==> config.mk <==
export PLATFORM = ihp-sg13g2
export DESIGN_NAME = instruction_fetch_unit_flat
export DESIGN_NICKNAME = d
export VERILOG_FILES = /design/src/rtl/mips_pkg.sv /design/src/rtl/instruction_fetch_unit_if.sv /design/src/rtl/pc_next_logic.sv /design/src/rtl/instruction_fetch_unit.sv /design/src/flat_wrapper.sv
export SDC_FILE = /design/constraint.sdc
export NUM_CORES = 1
export LEC_CHECK = 0
export BUFFER_PORTS_ARGS = -buffer_cell sg13g2_buf_2
export CAP_MARGIN = 15
export CORE_MARGIN = 25
export CORE_UTILIZATION = 55
export CTS_BUF_LIST = sg13g2_buf_8
export DETAILED_ROUTE_END_ITERATION = 6
export PLACE_DENSITY = 0.79
export SLEW_MARGIN = 10
export SYNTH_ARGS = -nofsm -noshare
export SYNTH_HDL_FRONTEND = slang
export SYNTH_SLANG_ARGS = --single-unit
==> constraint.sdc <==
create_clock -name clk -period 2.6 [get_ports clk]
set_input_delay 0.13 -clock clk [delete_from_list [all_inputs] [get_ports clk]]
set_output_delay 0.13 -clock clk [all_outputs]
set_load 0.02 [all_outputs]
==> src/rtl/mips_pkg.sv <==
// Shared MIPS pipeline types and constants.
package mips_pkg;

  typedef logic [31:0] instr_t;
  typedef logic [31:0] addr_t;

  localparam addr_t  WORD_BYTES       = 32'd4;
  localparam instr_t NOP_INSTR        = 32'h0000_0000;  // sll $0,$0,0
  localparam addr_t  RESET_PC_DEFAULT = 32'h0000_0000;

endpackage

==> src/rtl/instruction_fetch_unit_if.sv <==
// Fetch-stage bus: decode control in, imem address/data, IF/ID outputs.
interface instruction_fetch_unit_if;
  import mips_pkg::*;

  logic   stall;
  logic   redirect;
  addr_t  redirect_target;
  addr_t  imem_addr;
  instr_t imem_rdata;
  instr_t id_instr;
  addr_t  id_pc;
  addr_t  id_pc_plus4;
  logic   id_valid;

  // Fetch unit side.
  modport master (
    input  stall, redirect, redirect_target, imem_rdata,
    output imem_addr, id_instr, id_pc, id_pc_plus4, id_valid
  );

  // Environment side: decode control, memory and IF/ID consumer.
  modport slave (
    output stall, redirect, redirect_target, imem_rdata,
    input  imem_addr, id_instr, id_pc, id_pc_plus4, id_valid
  );

endinterface

==> src/rtl/pc_next_logic.sv <==
// Next-PC selection and instruction-memory address mux.
module pc_next_logic
  import mips_pkg::*;
#(
  parameter addr_t RESET_PC = RESET_PC_DEFAULT
) (
  input  logic  rst,
  input  logic  stall,
  input  logic  redirect,
  input  addr_t redirect_target,
  input  addr_t pc_q,
  input  addr_t inflight_pc_q,
  output addr_t pc_d,
  output addr_t imem_addr
);

  addr_t target_aligned;

  // Redirect beats stall; a stall replays the in-flight address so the
  // memory keeps returning the word that is waiting to enter IF/ID.
  always_comb begin
    target_aligned = {redirect_target[31:2], 2'b00};
    if (redirect)   pc_d = target_aligned;
    else if (stall) pc_d = pc_q;
    else            pc_d = pc_q + WORD_BYTES;  // wraps modulo 2^32

    if (rst)                     imem_addr = RESET_PC;
    else if (stall && !redirect) imem_addr = inflight_pc_q;
    else                         imem_addr = pc_q;
  end

endmodule

==> src/rtl/instruction_fetch_unit.sv <==
// MIPS IF stage: PC, in-flight fetch tracking and the IF/ID register.
module instruction_fetch_unit
  import mips_pkg::*;
#(
  parameter addr_t  RESET_PC  = mips_pkg::RESET_PC_DEFAULT,
  parameter instr_t NOP_INSTR = mips_pkg::NOP_INSTR
) (
  input logic                      clk,
  input logic                      rst,
  instruction_fetch_unit_if.master bus
);

  addr_t  pc_q, pc_d;
  addr_t  inflight_pc_q, inflight_pc_d;
  logic   inflight_valid_q, inflight_valid_d;
  instr_t id_instr_q, id_instr_d;
  addr_t  id_pc_q, id_pc_d;
  addr_t  id_pc_plus4_q, id_pc_plus4_d;
  logic   id_valid_q, id_valid_d;

  pc_next_logic #(.RESET_PC(RESET_PC)) u_pc_next (
    .rst             (rst),
    .stall           (bus.stall),
    .redirect        (bus.redirect),
    .redirect_target (bus.redirect_target),
    .pc_q            (pc_q),
    .inflight_pc_q   (inflight_pc_q),
    .pc_d            (pc_d),
    .imem_addr       (bus.imem_addr)
  );

  // IF/ID and in-flight next state: flush on redirect, hold on stall,
  // otherwise shift the returning word into IF/ID. An empty slot always
  // carries NOP so decode never sees stale data.
  always_comb begin
    inflight_pc_d    = inflight_pc_q;
    inflight_valid_d = inflight_valid_q;
    id_instr_d       = id_instr_q;
    id_pc_d          = id_pc_q;
    id_pc_plus4_d    = id_pc_plus4_q;
    id_valid_d       = id_valid_q;
    if (bus.redirect) begin
      inflight_valid_d = 1'b0;
      id_valid_d       = 1'b0;
      id_instr_d       = NOP_INSTR;
    end else if (!bus.stall) begin
      id_instr_d       = inflight_valid_q ? bus.imem_rdata : NOP_INSTR;
      id_pc_d          = inflight_pc_q;
      id_pc_plus4_d    = inflight_pc_q + WORD_BYTES;
      id_valid_d       = inflight_valid_q;
      inflight_pc_d    = pc_q;
      inflight_valid_d = 1'b1;
    end
  end

  // State registers with synchronous reset taking priority.
  always_ff @(posedge clk) begin
    if (rst) begin
      pc_q             <= RESET_PC;
      inflight_pc_q    <= RESET_PC;
      inflight_valid_q <= 1'b0;
      id_instr_q       <= NOP_INSTR;
      id_pc_q          <= '0;
      id_pc_plus4_q    <= WORD_BYTES;
      id_valid_q       <= 1'b0;
    end else begin
      pc_q             <= pc_d;
      inflight_pc_q    <= inflight_pc_d;
      inflight_valid_q <= inflight_valid_d;
      id_instr_q       <= id_instr_d;
      id_pc_q          <= id_pc_d;
      id_pc_plus4_q    <= id_pc_plus4_d;
      id_valid_q       <= id_valid_d;
    end
  end

  assign bus.id_instr    = id_instr_q;
  assign bus.id_pc       = id_pc_q;
  assign bus.id_pc_plus4 = id_pc_plus4_q;
  assign bus.id_valid    = id_valid_q;

endmodule

==> src/flat_wrapper.sv <==
// flat-port wrapper written by rule: the top's interface ports become plain ports
module instruction_fetch_unit_flat import mips_pkg::*;
#(
  parameter addr_t  RESET_PC  = mips_pkg::RESET_PC_DEFAULT,
  parameter instr_t NOP_INSTR = mips_pkg::NOP_INSTR
)
  (clk, rst, bus_stall, bus_redirect, bus_redirect_target, bus_imem_rdata, bus_imem_addr, bus_id_instr, bus_id_pc, bus_id_pc_plus4, bus_id_valid);
  instruction_fetch_unit_if bus_i ();
  input logic clk;
  input logic rst;
  input wire logic [$bits(bus_i.stall)-1:0] bus_stall;
  input wire logic [$bits(bus_i.redirect)-1:0] bus_redirect;
  input wire logic [$bits(bus_i.redirect_target)-1:0] bus_redirect_target;
  input wire logic [$bits(bus_i.imem_rdata)-1:0] bus_imem_rdata;
  output wire logic [$bits(bus_i.imem_addr)-1:0] bus_imem_addr;
  output wire logic [$bits(bus_i.id_instr)-1:0] bus_id_instr;
  output wire logic [$bits(bus_i.id_pc)-1:0] bus_id_pc;
  output wire logic [$bits(bus_i.id_pc_plus4)-1:0] bus_id_pc_plus4;
  output wire logic [$bits(bus_i.id_valid)-1:0] bus_id_valid;
  assign bus_i.stall = bus_stall;
  assign bus_i.redirect = bus_redirect;
  assign bus_i.redirect_target = bus_redirect_target;
  assign bus_i.imem_rdata = bus_imem_rdata;
  assign bus_imem_addr = bus_i.imem_addr;
  assign bus_id_instr = bus_i.id_instr;
  assign bus_id_pc = bus_i.id_pc;
  assign bus_id_pc_plus4 = bus_i.id_pc_plus4;
  assign bus_id_valid = bus_i.id_valid;
  instruction_fetch_unit #(.RESET_PC(RESET_PC), .NOP_INSTR(NOP_INSTR)) u_core (.clk(clk), .rst(rst), .bus(bus_i));
endmodule
==> results of run 1 <==
## registers in the layout, summed over array words and instances, names as in the netlist
signal                   cells
u_core.bus.id_valid          1
u_core.pc_q                 30
u_core.bus.id_pc            30
u_core.inflight_valid_q      1
u_core.inflight_pc_q        30
u_core.bus.id_pc_plus4      30
u_core.bus.id_instr         32
## cells in the final DEF, fill, tap and decap left out
cell and n:
nor4_2 2, nor4_1 3, nor2b_1 5, a22oi_1 32, tielo 6, or3_1 1, a21oi_2 1, o21ai_1 47
tiehi 154, nor3_1 23, and4_1 7, a21o_1 3, nor2_1 62, and3_1 3, or2_1 1, buf_8 49
a21oi_1 144, xor2_1 21, dfrbpq_1 154, dlygate4sd3_1 14, nor3_2 2, mux2_1 1, nand4_1 18, buf_1 89
and2_1 8, buf_2 189, nand3_1 14, inv_1 21, or4_1 1, xnor2_1 30, nand2_1 207, nand3b_1 1
## final cells by class
class	count	area, um^2	share of cell area (%)
Sequential cell	154	7540	41.1
Multi-Input combinational cell	637	5790	31.6
Timing Repair Buffer	292	2590	14.1
Tie cell	160	1160	6.33
Clock buffer	49	1160	6.30
Inverter	15	81.6	0.445
Clock inverter	6	32.7	0.178
## routing by layer
| metal | routed length [um] | global-route usage, % | vias up |
|---|---|---|---|
| Metal1 | - | - | 3805 |
| Metal2 | 16100 | 22.0 | 3155 |
| Metal3 | 14500 | 15.3 | 130 |
| Metal4 | 840 | 0.0880 | 0 |
| Metal5 | 0 | 0 | - |
## per-stage QoR
stage / area (um^2) / setup slack (ps)
2_1_floorplan: 15500 / 1370
3_3_place_gp: 16900 / 984
3_5_place_dp: 16900 / 930
4_1_cts: 18300 / 892
5_1_grt: 18400 / 762
6_report: 18400 / 901
## power by group
part / switching, W / internal [W]
logic: 0.000214 / 0.000128
clock network: 0.000720 / 0.00138
registers: 0.0000502 / 0.00330
total: 0.000984 / 0.00481
## worst paths after layout
path / start / endpoint / slack [ps] / depth (start not counted)
worst max-delay path: u_core.pc_q[3]$_SDFFE_PP0P_ / u_core.pc_q[21]$_SDFFE_PP0P_ / 900 / 7
worst min-delay path: bus_redirect_target[14] / u_core.pc_q[14]$_SDFFE_PP0P_ / 10 / 3
worst max register to register: u_core.pc_q[3]$_SDFFE_PP0P_ / u_core.pc_q[21]$_SDFFE_PP0P_ / 900 / 7
worst min register to register: u_core.bus.id_pc[4]$_SDFFE_PP0P_ / u_core.bus.id_pc[4]$_SDFFE_PP0P_ / 290 / 2
## cell families after synthesis
family | count (synthesis)
AO/OA/AOI/OAI | 227
XOR/XNOR | 51
buffers and inverters | 120
flip-flops | 154
multiplexers | 1
other | 2
AND/OR/NAND/NOR | 358
## critical path, cell delays in order, from the launching register on
cell	delay, ps
dfrbpq_1	240
nand3b_1	270
or4_1	290
buf_1	160
buf_1	170
nor4_1	210
xnor2_1	140
a21oi_1	80
## repair_timing
| action | in CTS | in global routing |
|---|---|---|
| setup buffers | 0 | 0 |
| hold buffers | 10 | 4 |
| endpoints found under the hold margin | 10 | 4 |
| resized for setup | 0 | 0 |
==> flow_summary_export.csv, run 1 <==
group,metric,value,unit
placed_design,gp_congestion,0.555,
logic_synthesis,ys_ff_latch,154,
global_route,antenna_found_initial,0,
logic_synthesis,synth_comb_area_leader,"simple AND/OR/NAND/NOR gates",
sta,fin_crit,1700,ps
sta,fmax,589,MHz
logic_synthesis,synth_top_area_share,52.4,%
power,leakage,556,nW
die,fp.dieH,212,um
logic_synthesis,synth_compound_area_share,14.8,%
die,core,25600,um^2
layout,fin_cells,1313,
sta,setup_viol,0,
worst_setup_path,critPathKind,"reg2reg",
sta,worst_pin_slew,332,ps
logic_synthesis,synth_common_cells,"207 x nand2_1, 154 x dfrbpq_1, 144 x a21oi_1",
route,drcViolationCount,0,
clocking,cts.path.max_buffers,3,
route,antenna_left,0,
logic_synthesis,yosys.area.top_type,"dfrbpq_1",
power,power,0.00579,W
outcome,status,"finished with violations",
route,wirelength,31500,um
die,io_pins,197,
sta,drv_fanout,1,
sta,worst_clock_skew,4.38,ps
logic_synthesis,syn-cell-area,14400,um^2
logic_synthesis,synth_flop_cell,"dfrbpq_1",
worst_setup_path,start_kind,"flip-flop",
sta,rsz0062_at_grt,"false",
die,taps,0,
clocking,cts.sinks,154,
logic_synthesis,synthSimpleGateAreaFrac,20.2,%
die,dieArea,44800,um^2
placed_design,dp_cells,1244,
logic_synthesis,synth_xor_area_share,5.15,%
clocking,root_buffer,"buf_8",
worst_setup_path,crit_required,2780,ps
placed_design,numPortBuffers,188,
layout,nets,1377,
worst_setup_path,cp-end-kind,"flip-flop",
clocking,clkTransAtPathRegs,30,ps
global_route,grt_pass1_wl,47700,um
worst_setup_path,cp.arrival,1880,ps
logic_synthesis,synth.area.top_cells,"dfrbpq_1 52%, nand2_1 10%, a21oi_1 9.1%, buf_1 3.8%, nor2_1 3.1%",
power,worst_ir_drop_vdd,7.82,mV
logic_synthesis,synth.most_common_cell,"nand2_1",
sta,hold-worst-slack,12.2,ps
global_route,grt_max_degree,17,
route,first_pass_iters,5,
logic_synthesis,synth_cell_types,33,
outcome,violations,"fanout limit",
layout,num-fill-cells,1214,
min_path,hold_class,"in2reg",
logic_synthesis,muxShareOfSynthArea,0.126,%
die,initial_utilization,56.2,%
sta,drv_slew,0,
layout,fin_util,71.7,%
sta,final_hold_viol_count,0,
clocking,numCtsBuffers,49,
layout,drive_gt1_share,18.5,%
route,vias_per_cell,5.40,
clocking,h-tree-depth,5,
die,die_x,212,um
global_route,first_global_vias,7269,
worst_setup_path,path_max_fanout,8,
logic_synthesis,syn_avg_cell_area,15.8,um^2
route,wl_per_cell,24.0,um
logic_synthesis,syn_inst,913,
layout,antenna_cells,0,
clocking,tritoncts,"built",
global_route,grt-ovfl-total,0,
die,rows,42,
route,vias,7090,
logic_synthesis,ys_seq_area_share,52.4,%
layout,area_growth,27.6,%
sta,fin_crit_sh,65.3,%
placed_design,post-dp-hpwl,24900,um
route,drt_iter0_markers,351,
flow_run,maxCapViolCount,0,
sta,fin_tns_setup,0,ps
logic_synthesis,yosysWarnings,1,
sta,relSlewSlack,86.8,%
global_route,grt_usage,9.18,%
power,power.density,316,nW/um^2
clocking,clk_latency,300,ps
Note: power is estimated with default switching activity, not from simulation.
==> inputs of run 2 (changes only) <==
--- a/config.mk
+++ b/config.mk
@@ -8,10 +8,10 @@
 export BUFFER_PORTS_ARGS = -buffer_cell sg13g2_buf_2
 export CAP_MARGIN = 15
 export CORE_MARGIN = 25
-export CORE_UTILIZATION = 55
+export CORE_UTILIZATION = 51
 export CTS_BUF_LIST = sg13g2_buf_8
 export DETAILED_ROUTE_END_ITERATION = 6
-export PLACE_DENSITY = 0.79
+export PLACE_DENSITY = 0.77
 export SLEW_MARGIN = 10
 export SYNTH_ARGS = -nofsm -noshare
 export SYNTH_HDL_FRONTEND = slang
==> constraint.sdc (replaced) <==
create_clock -name clk -period 1.5 [get_ports clk]
set_input_delay 0.075 -clock clk [delete_from_list [all_inputs] [get_ports clk]]
set_output_delay 0.075 -clock clk [all_outputs]
set_load 0.02 [all_outputs]
==> flow_summary_export.csv, run 2 (synthesized netlist as in run 1, its figures left out) <==
group,metric,value,unit
layout,drive_gt1_share,18.1,%
min_path,min_path_cells,4,
die,die_x,218,um
worst_setup_path,crit_cells,6,
power,power,0.0102,W
sta,worst_pin_slew,325,ps
route,drt_iter0_markers,401,
power,power.density,525,nW/um^2
sta,fmax,725,MHz
clocking,numCtsBuffers,49,
die,dieArea,47500,um^2
die,fp.dieH,218,um
route,first_pass_iters,4,
sta,fin_crit_sh,91.9,%
outcome,violations,"fanout limit",
layout,fin_cells,1389,
global_route,grt_max_degree,17,
worst_setup_path,worst_path_largest_cell_delay,330,ps
sta,drv_slew,0,
sta,rsz0062_at_grt,"false",
global_route,first_global_vias,7771,
worst_setup_path,path_max_fanout,6,
global_route,grt-ovfl-total,0,
placed_design,dp_cells,1273,
clocking,clkTransAtPathRegs,30,ps
worst_setup_path,cp.arrival,1560,ps
global_route,grt_pass1_wl,53700,um
clocking,cts.sinks,154,
layout,mostFrequentLayoutCell,"nand2_1",
route,wl_per_cell,25.5,um
worst_setup_path,timing.rr.start,"u_core.pc_q[5]$_SDFFE_PP0P_",
route,wirelength,35500,um
layout,nets,1453,
die,core,27800,um^2
route,vias,7602,
worst_setup_path,crit_start,"u_core.pc_q[5]$_SDFFE_PP0P_",
worst_setup_path,reg2reg_depth,6,
worst_setup_path,critPathKind,"reg2reg",
worst_setup_path,start_kind,"flip-flop",
sta,relSlewSlack,87.1,%
worst_setup_path,cp-end-kind,"flip-flop",
worst_setup_path,cp_num_buf_inv,1,
power,worst_ir_drop_vdd,18.4,mV
worst_setup_path,slowest_stage,"or4_1",
placed_design,numPortBuffers,188,
flow_run,maxCapViolCount,0,
route,drcViolationCount,0,
clocking,tritoncts,"built",
sta,worst_clock_skew,11.5,ps
route,wl_metal4,1000,um
min_path,hold_start,"bus_redirect_target[7]",
die,taps,0,
global_route,antenna_found_initial,0,
clocking,h-tree-depth,5,
die,initial_utilization,51.8,%
sta,final_hold_viol_count,0,
min_path,hold_class,"in2reg",
clocking,cts.path.max_buffers,3,
route,vias_per_cell,5.47,
sta,fin_tns_setup,0,ps
route,dr_wl_metal3,15900,um
global_route,grt_usage,9.79,%
sta,drv_fanout,1,
placed_design,post-dp-hpwl,26000,um
clocking,cts_setup_buffers,0,
layout,num-fill-cells,1303,
route,wl_metal2,18600,um
clocking,clk_latency,310,ps
sta,setup_viol,0,
route,antenna_left,0,
layout,antenna_cells,0,
die,rows,44,
layout,largest_reg_flops,32,
clocking,root_buffer,"buf_8",
layout,final_cell_mix,"207 x nand2_1, 196 x buf_2, 154 x dfrbpq_1, 154 x tiehi, 144 x a21oi_1",
layout,area_growth,34.6,%
worst_setup_path,crit_required,1680,ps
sta,fin_crit,1380,ps
outcome,status,"finished with violations",
die,io_pins,197,
placed_design,gp_congestion,0.566,
power,leakage,652,nW
worst_setup_path,worstPathCellList,"nand3_1 -> or4_1 -> buf_2 -> nor4_1 -> xnor2_1 -> a21oi_1",
worst_setup_path,path_delay_family,"simple AND/OR/NAND/NOR gates",
## run 2: cell count changes in the layout (fill, tap and decap cells not counted), sizes merged
| cell | before | now |
|---|---|---|
| buf | 327 | 356 |
| dlygate4sd3 | 14 | 61 |
## run 2: layer usage
layer	part of all wire [%]	global-route usage (%)
Metal3	45	15.7
Metal5	0	0
Metal4	2.8	0.249
Metal2	52	24.1
## run 2: worst min-delay path: cells and delay by family
| family | cells | cell delay (ps) |
|---|---|---|
| buffers and inverters | 1 | 60 |
| AND/OR/NAND/NOR | 2 | 110 |
| AO/OA/AOI/OAI | 1 | 40 |
## run 2: path summary, 6_finish.rpt
check / endpoint / slack, ps
worst max-delay path: u_core.pc_q[28]$_SDFFE_PP0P_ / 120
worst max register to register: u_core.pc_q[28]$_SDFFE_PP0P_ / 120
worst min register to register: u_core.bus.id_pc[7]$_SDFFE_PP0P_ / 300
worst min-delay path: u_core.pc_q[7]$_SDFFE_PP0P_ / 30
## run 2: final cells by class
cell class	instances	area [um^2]	area share, %
flip-flops and latches	154	7540	38.9
multi-input cells	637	5790	29.9
repair buffers	368	3600	18.6
tie cells	160	1160	5.99
clock buffers	49	1160	5.97
inverters	15	81.6	0.422
clock inverters	6	32.7	0.169
## run 2: what timing repair did
item,CTS,global route
endpoints found under the hold margin,58,2
gates resized for setup,0,0
hold buffers,59,2
## run 2: per-stage QoR
step / hold WS, ps / worst slack [ps] / instance area [um^2] / utilization (%)
finish: 30.6 / 122 / 19400 / 69.7
global route: 22.0 / 10.9 / 19400 / 69.7
CTS: 3.10 / 106 / 19300 / 69.6
detailed placement: 265 / 124 / 17200 / 61.9
global placement: 265 / 148 / 17200 / 61.8
floorplan: 185 / 274 / 15500 / -
## run 2: power breakdown
group	switching, W	total, W	internal [W]
clock network	0.00127	0.00366	0.00240
registers	0.0000828	0.00580	0.00572
logic	0.000408	0.000708	0.000300
total	0.00176	0.0102	0.00841
==> inputs of run 3 (changes only) <==
--- a/config.mk
+++ b/config.mk
@@ -12,6 +12,7 @@
 export CTS_BUF_LIST = sg13g2_buf_8
 export DETAILED_ROUTE_END_ITERATION = 6
 export PLACE_DENSITY = 0.77
+export REMOVE_ABC_BUFFERS = 1
 export SLEW_MARGIN = 10
 export SYNTH_ARGS = -nofsm -noshare
 export SYNTH_HDL_FRONTEND = slang
==> flow_summary_export.csv, run 3 (synthesized netlist as in run 1, its figures left out) <==
group,metric,value,unit
outcome,status,"finished with violations",
outcome,violations,"fanout limit",
route,antenna_left,0,
route,wl_per_cell,25.9,um
clocking,clk_latency,310,ps
route,wl_metal4,1580,um
route,drcViolationCount,0,
sta,fin_crit_sh,92.7,%
global_route,grt-ovfl-total,0,
global_route,grt_max_degree,17,
sta,fmax,719,MHz
flow_run,maxCapViolCount,0,
die,core,27800,um^2
route,vias,7650,
sta,final_hold_viol_count,0,
die,rows,44,
worst_setup_path,cp-end-kind,"output pin",
route,wl_metal2,19100,um
worst_setup_path,start_kind,"input pin",
layout,antenna_cells,0,
sta,setup_ws,110,ps
die,initial_utilization,51.8,%
die,dieArea,47500,um^2
sta,worst_clock_skew,5.59,ps
layout,largest_reg_flops,32,
sta,drv_fanout,1,
layout,fin_cells,1392,
die,die_x,218,um
clocking,root_buffer,"buf_8",
die,io_pins,197,
layout,mostFrequentLayoutCell,"nand2_1",
worst_setup_path,ff2ff_setup_slack,130,ps
worst_setup_path,crit_required,1420,ps
placed_design,placed_area,17200,um^2
route,first_pass_iters,5,
layout,nets,1456,
worst_setup_path,cp.arrival,1320,ps
clocking,cts.sinks,154,
clocking,clkTransAtPathRegs,20,ps
route,dr_wl_metal3,15500,um
worst_setup_path,path_max_fanout,8,
power,leakage,645,nW
layout,fin_area,19500,um^2
placed_design,gp_congestion,0.585,
worst_setup_path,critPathKind,"in2out",
power,power,0.0102,W
clocking,numCtsBuffers,49,
sta,setup_viol,0,
die,taps,0,
placed_design,dp_cells,1272,
global_route,first_global_vias,7697,
route,vias_per_cell,5.50,
layout,area_growth,35.3,%
die,fp.dieH,218,um
route,drt_iter0_markers,458,
sta,fin_crit,1390,ps
sta,worst_pin_slew,302,ps
layout,drive_gt1_share,18.8,%
route,wirelength,36100,um
clocking,h-tree-depth,5,
placed_design,preCtsSetupSlack,9.83,ps
clocking,tritoncts,"built",
global_route,antenna_found_initial,0,
clocking,cts.path.max_buffers,3,
sta,rsz0062_at_grt,"false",
sta,drv_slew,0,
power,power.density,524,nW/um^2
placed_design,post-dp-hpwl,26400,um
power,worst_ir_drop_vdd,8.05,mV
layout,final_cell_mix,"207 x nand2_1, 202 x buf_2, 154 x dfrbpq_1, 154 x tiehi, 144 x a21oi_1",
global_route,grt_usage,9.99,%
min_path,hold_class,"in2reg",
sta,relSlewSlack,88.0,%
layout,num-fill-cells,1309,
placed_design,numPortBuffers,188,
global_route,grt_pass1_wl,54700,um
clocking,postCtsResizedCells,0,
run 3: where the power goes:
group / switching (W) / internal, W / total (W)
logic: 0.000417 / 0.000306 / 0.000723
registers: 0.0000779 / 0.00572 / 0.00579
clock network: 0.00128 / 0.00240 / 0.00368
total: 0.00177 / 0.00842 / 0.0102
run 3: repair_timing:
action,in CTS,in global routing
hold endpoints to repair,63,0
setup buffers,3,0
setup endpoints to repair,1,0
hold buffers,62,0
run 3: metrics by stage:
step                util [%]  hold slack (ps)  setup TNS [ps]
finish                  70.0             19.1               0
floorplan                  -              128         -101220
CTS                     70.0             6.49               0
detailed placement      62.0              253               0
global placement        62.0              251               0
global route            70.0             16.3               0
run 3: final timing paths:
check                                       startpoint                                 endpoint  cells after the start
hold reg to reg      u_core.bus.id_pc[29]$_SDFFE_PP0P_        u_core.bus.id_pc[29]$_SDFFE_PP0P_                      2
setup / recovery                                   rst                        bus_imem_addr[15]                      7
setup reg to reg  u_core.inflight_pc_q[9]$_SDFFE_PP0P_  u_core.bus.id_pc_plus4[17]$_SDFFE_PP0P_                      7
hold / removal                  bus_redirect_target[7]              u_core.pc_q[7]$_SDFFE_PP0P_                      4
run 3: area by class of cell:
class / instances / area (um^2) / area share, %
flip-flops and latches: 154 / 7540 / 38.8
multi-input cells: 637 / 5790 / 29.8
repair buffers: 371 / 3690 / 19.0
tie cells: 160 / 1160 / 5.97
clock buffers: 49 / 1160 / 5.94
inverters: 15 / 81.6 / 0.420
clock inverters: 6 / 32.7 / 0.168
run 3: routing by layer:
layer | vias to the layer above | track usage, % | share of wire, %
Metal4 | 2 | 0.378 | 4.4
Metal5 | - | 0 | 0.011
Metal2 | 3429 | 25.5 | 53
Metal3 | 250 | 15.2 | 43
Metal1 | 3969 | - | -
run 3: critical path, stage by stage:
cell and delay, ps:
dlygate4sd3_1 350, buf_2 110, buf_1 210, buf_1 210, buf_1 180, a21oi_1 60, buf_2 120
